`src/rtl/spi_flash_program_engine.sv`:
```
// SPI master that issues write-enable, page-program or sector-erase to the
// ROM flash and then polls the status register until the write completes.
module spi_flash_program_engine #(
    parameter int CS_GAP     = 4,
    parameter int POLL_LIMIT = 65535
) (
    input  logic        clk,
    input  logic        reset,
    input  logic        i_start,
    input  logic        i_erase,
    input  logic [23:0] i_addr,
    input  logic [7:0]  i_data,
    output logic        o_busy,
    output logic        o_done,
    output logic        o_error,
    output logic [7:0]  o_status,
    output logic        o_SPI_CLK,
    output logic        o_SPI_MOSI,
    output logic        o_SPI_CS,
    input  logic        i_SPI_MISO
);

    typedef enum logic [2:0] {
        IDLE,
        WREN,
        GAP1,
        CMD,
        GAP2,
        POLL,
        GAP3,
        DONE
    } state_t;

    localparam logic [15:0] GAP_LAST  = 16'(CS_GAP - 1);
    localparam logic [15:0] POLL_MAX  = 16'(POLL_LIMIT);
    localparam logic [7:0]  OP_WREN   = 8'h06;
    localparam logic [7:0]  OP_PROG   = 8'h02;
    localparam logic [7:0]  OP_ERASE  = 8'h20;
    localparam logic [7:0]  OP_RDSR   = 8'h05;

    state_t      state;
    state_t      state_next;
    logic [15:0] cnt;
    logic [15:0] cnt_next;
    logic [15:0] xfer_last;
    logic [15:0] poll_cnt;

    logic        erase_q;
    logic [23:0] addr_q;
    logic [7:0]  data_q;

    logic [7:0]  rx;
    logic [7:0]  rx_final;
    logic        sample;

    logic        busy;
    logic        done;
    logic        error;
    logic [7:0]  status;

    logic        sck;
    logic        mosi;
    logic        cs;
    logic        sck_d;
    logic        mosi_d;
    logic        cs_d;

    logic        accept;
    logic        poll_inc;
    logic        set_error;
    logic        in_xfer;
    logic        in_bits;
    logic [39:0] frame;
    logic [6:0]  cnt_m1;
    logic [5:0]  bit_idx;

    // Each CS-low state shifts out a left-aligned frame; xfer_last is its final cycle.
    always_comb begin
        in_xfer   = 1'b0;
        xfer_last = 16'd0;
        frame     = 40'h0;
        case (state)
            WREN: begin
                in_xfer   = 1'b1;
                xfer_last = 16'd17;
                frame     = {OP_WREN, 32'h0};
            end
            CMD: begin
                in_xfer   = 1'b1;
                xfer_last = erase_q ? 16'd65 : 16'd81;
                frame     = erase_q ? {OP_ERASE, addr_q, 8'h00}
                                    : {OP_PROG, addr_q, data_q};
            end
            POLL: begin
                in_xfer   = 1'b1;
                xfer_last = 16'd33;
                frame     = {OP_RDSR, 32'h0};
            end
            default: begin
                in_xfer   = 1'b0;
            end
        endcase
    end

    // Pins are registered, so the MISO edge that ends a visible phase B
    // falls on the odd count one past its decode; status bits start at 19.
    assign rx_final = {rx[6:0], i_SPI_MISO};
    assign sample   = (state == POLL) && cnt[0] && (cnt >= 16'd19);

    always_comb begin
        state_next = state;
        cnt_next   = cnt + 16'd1;
        accept     = 1'b0;
        poll_inc   = 1'b0;
        set_error  = 1'b0;
        case (state)
            IDLE: begin
                cnt_next = 16'd0;
                if (i_start && !done) begin
                    accept     = 1'b1;
                    state_next = WREN;
                end
            end
            WREN: begin
                if (cnt == xfer_last) begin
                    state_next = GAP1;
                    cnt_next   = 16'd0;
                end
            end
            GAP1: begin
                if (cnt == GAP_LAST) begin
                    state_next = CMD;
                    cnt_next   = 16'd0;
                end
            end
            CMD: begin
                if (cnt == xfer_last) begin
                    state_next = GAP2;
                    cnt_next   = 16'd0;
                end
            end
            GAP2: begin
                if (cnt == GAP_LAST) begin
                    state_next = POLL;
                    cnt_next   = 16'd0;
                end
            end
            POLL: begin
                if (cnt == xfer_last) begin
                    cnt_next = 16'd0;
                    if (!rx_final[0]) begin
                        state_next = DONE;
                    end else if (poll_cnt < POLL_MAX) begin
                        poll_inc   = 1'b1;
                        state_next = GAP3;
                    end else begin
                        set_error  = 1'b1;
                        state_next = DONE;
                    end
                end
            end
            GAP3: begin
                if (cnt == GAP_LAST) begin
                    state_next = POLL;
                    cnt_next   = 16'd0;
                end
            end
            DONE: begin
                state_next = IDLE;
                cnt_next   = 16'd0;
            end
            default: begin
                state_next = IDLE;
                cnt_next   = 16'd0;
            end
        endcase
    end

    // Count 0 is CS setup, the last count is CS hold; bits sit in between.
    always_comb begin
        cnt_m1  = cnt[6:0] - 7'd1;
        bit_idx = cnt_m1[6:1];
        in_bits = in_xfer && (cnt != 16'd0) && (cnt != xfer_last);
        cs_d    = ~in_xfer;
        sck_d   = in_bits & cnt_m1[0];
        mosi_d  = in_bits & frame[6'd39 - bit_idx];
    end

    always_ff @(posedge clk or negedge reset) begin
        if (!reset) begin
            state <= IDLE;
            cnt   <= 16'd0;
        end else begin
            state <= state_next;
            cnt   <= cnt_next;
        end
    end

    always_ff @(posedge clk or negedge reset) begin
        if (!reset) begin
            erase_q  <= 1'b0;
            addr_q   <= 24'h0;
            data_q   <= 8'h00;
            poll_cnt <= 16'd0;
            rx       <= 8'h00;
            busy     <= 1'b0;
            done     <= 1'b0;
            error    <= 1'b0;
            status   <= 8'h00;
            sck      <= 1'b0;
            mosi     <= 1'b0;
            cs       <= 1'b1;
        end else begin
            sck  <= sck_d;
            mosi <= mosi_d;
            cs   <= cs_d;
            done <= (state == DONE);
            if (accept) begin
                erase_q  <= i_erase;
                addr_q   <= i_addr;
                data_q   <= i_data;
                poll_cnt <= 16'd0;
                busy     <= 1'b1;
                error    <= 1'b0;
            end else if (state == DONE) begin
                busy <= 1'b0;
            end
            if (poll_inc) begin
                poll_cnt <= poll_cnt + 16'd1;
            end
            if (set_error) begin
                error <= 1'b1;
            end
            if (sample) begin
                rx <= rx_final;
            end
            // Status becomes visible on the cycle CS actually rises.
            if ((state == DONE) || ((state == GAP3) && (cnt == 16'd0))) begin
                status <= rx;
            end
        end
    end

    assign o_busy     = busy;
    assign o_done     = done;
    assign o_error    = error;
    assign o_status   = status;
    assign o_SPI_CLK  = sck;
    assign o_SPI_MOSI = mosi;
    assign o_SPI_CS   = cs;

endmodule

```
`config.mk`:
```
export PLATFORM = asap7
export DESIGN_NAME = spi_flash_program_engine
export DESIGN_NICKNAME = d
export VERILOG_FILES = /design/src/rtl/spi_flash_program_engine.sv
export SDC_FILE = /design/constraint.sdc
export NUM_CORES = 1
export LEC_CHECK = 0
export BUFFER_PORTS_ARGS = -buffer_cell BUFx2_ASAP7_75t_R
export CORE_MARGIN = 1.2
export CORE_UTILIZATION = 54
export CORNER = TC
export DETAILED_ROUTE_END_ITERATION = 8
export PLACE_DENSITY = 0.89
export SYNTH_ARGS = -nofsm -noshare
export SYNTH_HDL_FRONTEND = slang
export SYNTH_SLANG_ARGS = --single-unit
```
`constraint.sdc`:
```
# times in ps, capacitances in fF
create_clock -name clk -period 370 [get_ports clk]
set_input_delay 55.5 -clock clk [delete_from_list [all_inputs] [get_ports clk]]
set_output_delay 55.5 -clock clk [all_outputs]
set_load 2 [all_outputs]
```
==> impl_metrics.py, run 1 <==
metrics = {
    "yosys": {
        "ys_types": 37,
        "synthTopCellsByCount": "90 x DFFASRHQNx1, 68 x AO21x1, 50 x INVx1, 40 x NOR2x1, 36 x AND2x2",
        "yosys_warnings": 1,
        "syn-instance-count": 531,
        "ys.flop_type": "DFFASRHQNx1",
        "synth_top_area_share_pct": 45.69,
        "ys_seq_area_share_pct": 45.69,
        "avgSynthCellArea_um2": 0.1406,
        "synth_area_um2": 74.66,
        "synth_most_common_cell": "DFFASRHQNx1",
        "synthTopCellsByArea": "DFFASRHQNx1 46%, AO21x1 8.0%, NOR2x1 4.7%",
        "ys_ff_latch": 90,
        "synthArstFlopShare_pct": 100.0,
        "synth_top_cell_by_area": "DFFASRHQNx1",
    },
    "cts": {
        "post-cts-setup-buffers": 0,
        "cts.sinks": 90,
        "clk_pin_slew_ps": 26,
        "clock_path_buffers": 2,
        "insertion_delay_ps": 66,
        "cts_tree": "done",
        "root_buffer": "BUFx4",
        "cts_buffers": 9,
        "htreeDepth": 3,
    },
    "pwr": {
        "total_power_w": 0.001277,
        "vdd_drop_max_uv": 5115,
        "power.leakage_nw": 62.27,
        "cellPowerDensity_mw_per_mm2": 14760,
    },
    "timing": {
        "min_period_ps": 360.3,
        "maxSlewViolCount": 0,
        "rsz0062_at_grt": "no",
        "tightest_slew_ps": 128.0,
        "final.setup_skew_ps": 4.425,
        "hold_violations": 0,
        "timing.hold.ws_ps": 6.505,
        "fin_crit_sh_pct": 97.38,
        "setup_violations": 0,
        "fmax_mhz": 2775,
        "relSlewSlack_pct": 59.99,
    },
    "detailed_routing": {
        "drt_wl_total_um": 1380,
        "num_vias": 5381,
        "vias_per_cell": 7.034,
        "firstDrtPassIters": 6,
        "drc_errors": 0,
        "drt_iter0_drc": 180,
        "wl_per_cell_um": 1.804,
        "final_antenna_net_count": 0,
    },
    "worst_setup_path": {
        "r2r-end": "cnt[15]",
        "worstSetupEndpointType": "register",
        "endpoint": "cnt[15]",
        "critPathArrivalTime_ps": 411,
        "critical_path_required_ps": 421,
        "startpoint": "cnt[4]",
        "crit_path_cell_trace": "OR5x1 -> OR5x1 -> OR4x1 -> OR2x2 -> OR3x1 -> XOR2x2 -> AND2x4",
        "r2r-start": "cnt[4]",
        "rrSetupSlack_ps": 10,
        "start_kind": "register",
        "cp_max_fo": 5,
        "reg2regPathDepth": 7,
        "crit_path_max_incr_delay_ps": 65,
        "criticalPathCategory": "reg -> reg",
        "cp_common_cell": "OR5x1",
        "critPathSlowestCell": "OR5x1",
    },
    "layout": {
        "area_delta_synth_final_pct": 15.90,
        "nFillCells": 654,
        "design_area_um2": 86.53,
        "nets": 713,
        "drive_gt1_share_pct": 28.93,
        "final_util_pct": 65.42,
        "layoutNonFillerInstCount": 765,
        "diodes": 0,
    },
    "run_status": {
        "outcome": "finished clean",
    },
    "min_path": {
        "hold_class": "in -> reg",
    },
    "floorplanning": {
        "die_y_um": 14.16,
        "start_util_pct": 56.45,
        "io_pins": 51,
        "rows": 42,
        "die_area_um2": 200.4,
        "fp.dieW_um": 14.16,
        "core_area_um2": 132.3,
    },
    "place": {
        "post-place-cells": 748,
        "placed_area_um2": 84.64,
        "port_buffers": 50,
        "hpwl_um": 1049,
        "gp_congestion": 0.5528,
    },
    "grt": {
        "grt_usage_pct": 8.722,
        "grt_max_degree": 39,
        "grt_remaining_overflow": 0,
        "grt_pass1_wl_um": 2291,
        "grt_pass1_vias": 4967,
    },
    "job": {
        "maxCapViolations": 0,
    },
}
-- through the flow --
stage          setup TNS [ps]  worst slack [ps]
2_1_floorplan          -10.47            -10.47
3_3_place_gp                0             17.84
3_5_place_dp                0             10.60
4_1_cts                     0             4.200
5_1_grt                     0            0.1726
6_report                    0             9.692
-- worst min-delay path by stage --
stage	cells after the start	startpoint	endpoint
2_1_floorplan	0	reset	o_SPI_CS
3_3_place_gp	1	o_busy	o_busy
3_5_place_dp	1	o_busy	o_busy
4_1_cts	1	reset	o_status[5]
5_1_grt	2	i_addr[5]	addr_q[5]
6_report	2	i_data[3]	data_q[3]
-- layout by cell type (no fill, tap or decap), drive strengths merged, types with 11 or more instances in the layout --
cell type,count
DFFASRHQN,90
TIEHI,90
BUF,89
AO21,68
INV,53
NOR2,40
AND2,38
NAND2,35
AND3,35
OA21,29
OR3,17
OR2,11
-- what timing repair did --
item	4_1_cts	5_1_grt
setup endpoints to repair	0	3
gates resized for setup	0	1
hold buffers	0	1
endpoints found under the hold margin	0	2
-- routing by layer --
layer / part of all wire (%) / global-route usage [%] / vias up / routed length (um)
M3: 52 / 18.12 / 388 / 714
M2: 34 / 19.25 / 2949 / 467
M1: - / - / 2020 / -
M5: 2.2 / 1.739 / 0 / 30
M4: 12 / 3.531 / 24 / 167
M7: 0 / 0 / - / 0
M6: 0 / 0 / 0 / 0
-- cells by family (layout without fill, tap and decap cells) --
kind of cell	Yosys count	count (layout)	share of synthesized area (%)
compound gates	149	149	21.40
xor+xnor	13	13	2.792
flops	90	90	45.69
buf+inv	81	142	6.112
simple gates	197	197	23.94
other cells	1	90	0.05858
-- critical path, delay by kind of cell, from the launching register on --
kind | cells | cell delay (ps)
and+or+nand+nor | 6 | 246
DFF | 1 | 65
xor gates and xnor gates | 1 | 35
-- registers in the layout (all words and copies together), names as in the netlist --
register    flops
o_error         1
o_done          1
data_q          8
o_status        8
poll_cnt       16
erase_q         1
o_SPI_MOSI      1
o_busy          1
addr_q         24
cnt            16
o_SPI_CS        1
o_SPI_CLK       1
state           3
rx              8
-- cell type report --
| cell class | instances | area, um2 | share of cell area, % |
|---|---|---|---|
| multi-input combinational | 359 | 35.95 | 41.55 |
| clock buffer | 13 | 1.575 | 1.820 |
| inverter | 50 | 2.187 | 2.527 |
| tie | 90 | 3.937 | 4.549 |
| clock inverter | 3 | 0.2333 | 0.2696 |
| sequential | 90 | 34.12 | 39.43 |
| tap | 84 | 2.449 | 2.831 |
| timing repair buffer | 76 | 6.080 | 7.026 |
-- where the power goes --
group	switching [W]	internal, W	total (W)
Combinational	0.000352	0.000344	0.000696
Clock	0.0000940	0.0000814	0.000175
Sequential	0.0000592	0.000346	0.000405
No activity file was read; power rests on OpenSTA's default activity.
==> inputs of run 2 (changes only) <==
Settings changed: PLACE_DENSITY 0.89 to 0.78.
==> run 2 against run 1 <==
Effect of this change:
- flip-flop and latch count is the same
- clock power shrank 3%
- first-iteration DRC count shrank 42%
- register-to-register slack is essentially flat
- clock-buffer cell count shrank 3
- highest routed layer unchanged
- largest cell class unchanged
- power shrank 0.23%
- final area grew 1.3%
- final cell count grew 1.2%
- utilization grew 0.85 points
==> impl_metrics.py, run 2 (synthesis gave the netlist of run 1 again) <==
metrics = {
    "detailed_routing": {
        "num_vias": 5290,
        "wl_m4_um": 126,
        "wl_m3_um": 687,
        "drc_errors": 0,
        "drt_iter0_drc": 105,
        "firstDrtPassIters": 3,
        "wl_per_cell_um": 1.774,
        "final_antenna_net_count": 0,
        "drt_wl_total_um": 1373,
        "vias_per_cell": 6.835,
        "m2_length_um": 519,
    },
    "floorplanning": {
        "die_y_um": 14.16,
        "io_pins": 51,
        "start_util_pct": 56.45,
        "core_area_um2": 132.3,
        "die_area_um2": 200.4,
        "fp.dieW_um": 14.16,
        "rows": 42,
    },
    "place": {
        "gp_congestion": 0.5674,
        "placed_area_um2": 85.38,
        "port_buffers": 50,
        "hpwl_um": 1025,
    },
    "worst_setup_path": {
        "startpoint": "poll_cnt[3]",
        "cp_common_cell": "OR5x1",
        "cp_max_fo": 7,
        "crit_family": "simple AND/OR/NAND/NOR gates",
        "path_buf_inv": 2,
        "crit_path_max_incr_delay_ps": 73,
        "crit_path_cell_trace": "OR5x1 -> OR5x1 -> BUFx3 -> OR4x1 -> INVx1 -> AND3x1 -> OA21x2 -> AO21x1",
        "critPathArrivalTime_ps": 410,
        "worstSetupEndpointType": "register",
        "critical_path_required_ps": 419,
        "r2r-start": "poll_cnt[3]",
        "critPathSlowestCell": "DFFASRHQNx1",
        "criticalPathCategory": "reg -> reg",
        "start_kind": "register",
    },
    "cts": {
        "cts_tree": "done",
        "clock_path_buffers": 2,
        "root_buffer": "BUFx4",
        "clk_pin_slew_ps": 30,
        "htreeDepth": 3,
        "cts.sinks": 90,
        "cts_buffers": 9,
        "insertion_delay_ps": 68,
    },
    "layout": {
        "design_area_um2": 87.66,
        "diodes": 0,
        "regMostFlops": "addr_q",
        "nets": 722,
        "regArea_um2": 34.12,
        "area_delta_synth_final_pct": 17.40,
        "drive_gt1_share_pct": 29.86,
        "nFillCells": 686,
        "largestRegisters": "addr_q x24, cnt x16, poll_cnt x16",
        "final_util_pct": 66.27,
        "layout_common_cells": "90 x DFFASRHQNx1, 90 x TIEHIx1, 68 x AO21x1",
        "multi_input_area_um2": 35.95,
        "largest_reg_flops": 24,
    },
    "timing": {
        "rsz0062_at_grt": "no",
        "fmax_mhz": 2766,
        "tightest_slew_ps": 179.2,
        "min_period_ps": 361.6,
        "final.setup_skew_ps": 5.942,
        "hold_violations": 0,
        "fin_crit_sh_pct": 97.73,
        "setup_violations": 0,
        "maxSlewViolCount": 0,
        "relSlewSlack_pct": 43.99,
    },
    "grt": {
        "grt_pass1_wl_um": 2274,
        "grt_pass1_vias": 4924,
        "grt_remaining_overflow": 0,
        "grt_max_degree": 54,
        "grt_usage_pct": 8.678,
    },
    "run_status": {
        "outcome": "finished clean",
    },
    "pwr": {
        "total_power_w": 0.001274,
        "power.leakage_nw": 64.13,
        "cellPowerDensity_mw_per_mm2": 14540,
        "vdd_drop_max_uv": 5349,
    },
    "min_path": {
        "hold_class": "in -> async",
    },
    "job": {
        "maxCapViolations": 0,
    },
}
==> run 2: cell count changes in the layout (fill, tap and decap cells not counted) <==
cell / delta
BUFx10: -1
BUFx2: +2
BUFx3: +2
BUFx6f: +3
CKINVDCx5p33: +1
INVx4: -1
INVx5: +1
INVx6: +2
==> run 2: repair_timing <==
action,4_1_cts,5_1_grt
resized for setup,0,1
setup endpoints to repair,0,2
hold buffers,0,5
endpoints found under the hold margin,0,5
setup buffers,0,0
==> run 2: through the flow <==
step | worst slack (ps) | cells | hold slack, ps | TNS, ps
after floorplan | -10.47 | 620 | 28.83 | -10.47
after global placement | 17.75 | 753 | 57.15 | 0
after detailed placement | 11.90 | 753 | 59.51 | 0
after CTS | 7.054 | 769 | 2.539 | 0
after global routing | 1.066 | 774 | 0.3867 | 0
final | 8.416 | 774 | 3.640 | 0
==> run 2: layer usage <==
| layer | up-vias | global-route usage [%] | part of all wire, % |
|---|---|---|---|
| M7 | - | 0 | 0 |
| M6 | 0 | 0 | 0 |
| M5 | 0 | 2.724 | 2.8 |
| M4 | 32 | 2.447 | 9.2 |
| M3 | 294 | 17.49 | 50 |
| M2 | 2926 | 19.92 | 38 |
| M1 | 2038 | - | - |
==> run 2: power by group <==
part	leakage [nW]	internal (W)	total (W)	switching [W]
sequential	14.2	0.000346	0.000403	0.0000570
clock	2.04	0.0000628	0.000169	0.000106
combinational	47.9	0.000350	0.000702	0.000352
==> run 2: layout make-up <==
class                           instances  share of cell area, %
Clock buffer                           10                  1.248
Clock inverter                          6                 0.9148
Inverter                               50                  2.495
Multi-Input combinational cell        359                  41.02
Sequential cell                        90                  38.92
Tap cell                               84                  2.794
Tie cell                               90                  4.491
Timing Repair Buffer                   85                  8.117
==> run 2: final timing paths <==
kind                           endpoint  slack [ps]  cells after the start
min in group clk             addr_q[21]           4                      2
max in group asynchronous     addr_q[7]         256                      2
min reg2reg                       rx[7]          58                      1
min                         o_status[4]           4                      1
max                        poll_cnt[13]           8                      8
max reg2reg                poll_cnt[13]           8                      8
==> run 2: worst reg2reg max path, stage delays in order, from the launching register on <==
cell and delay, ps:
DFFASRHQNx1 73, OR5x1 61, OR5x1 48, BUFx3 30, OR4x1 50, INVx1 17
AND3x1 27, OA21x2 22, AO21x1 16
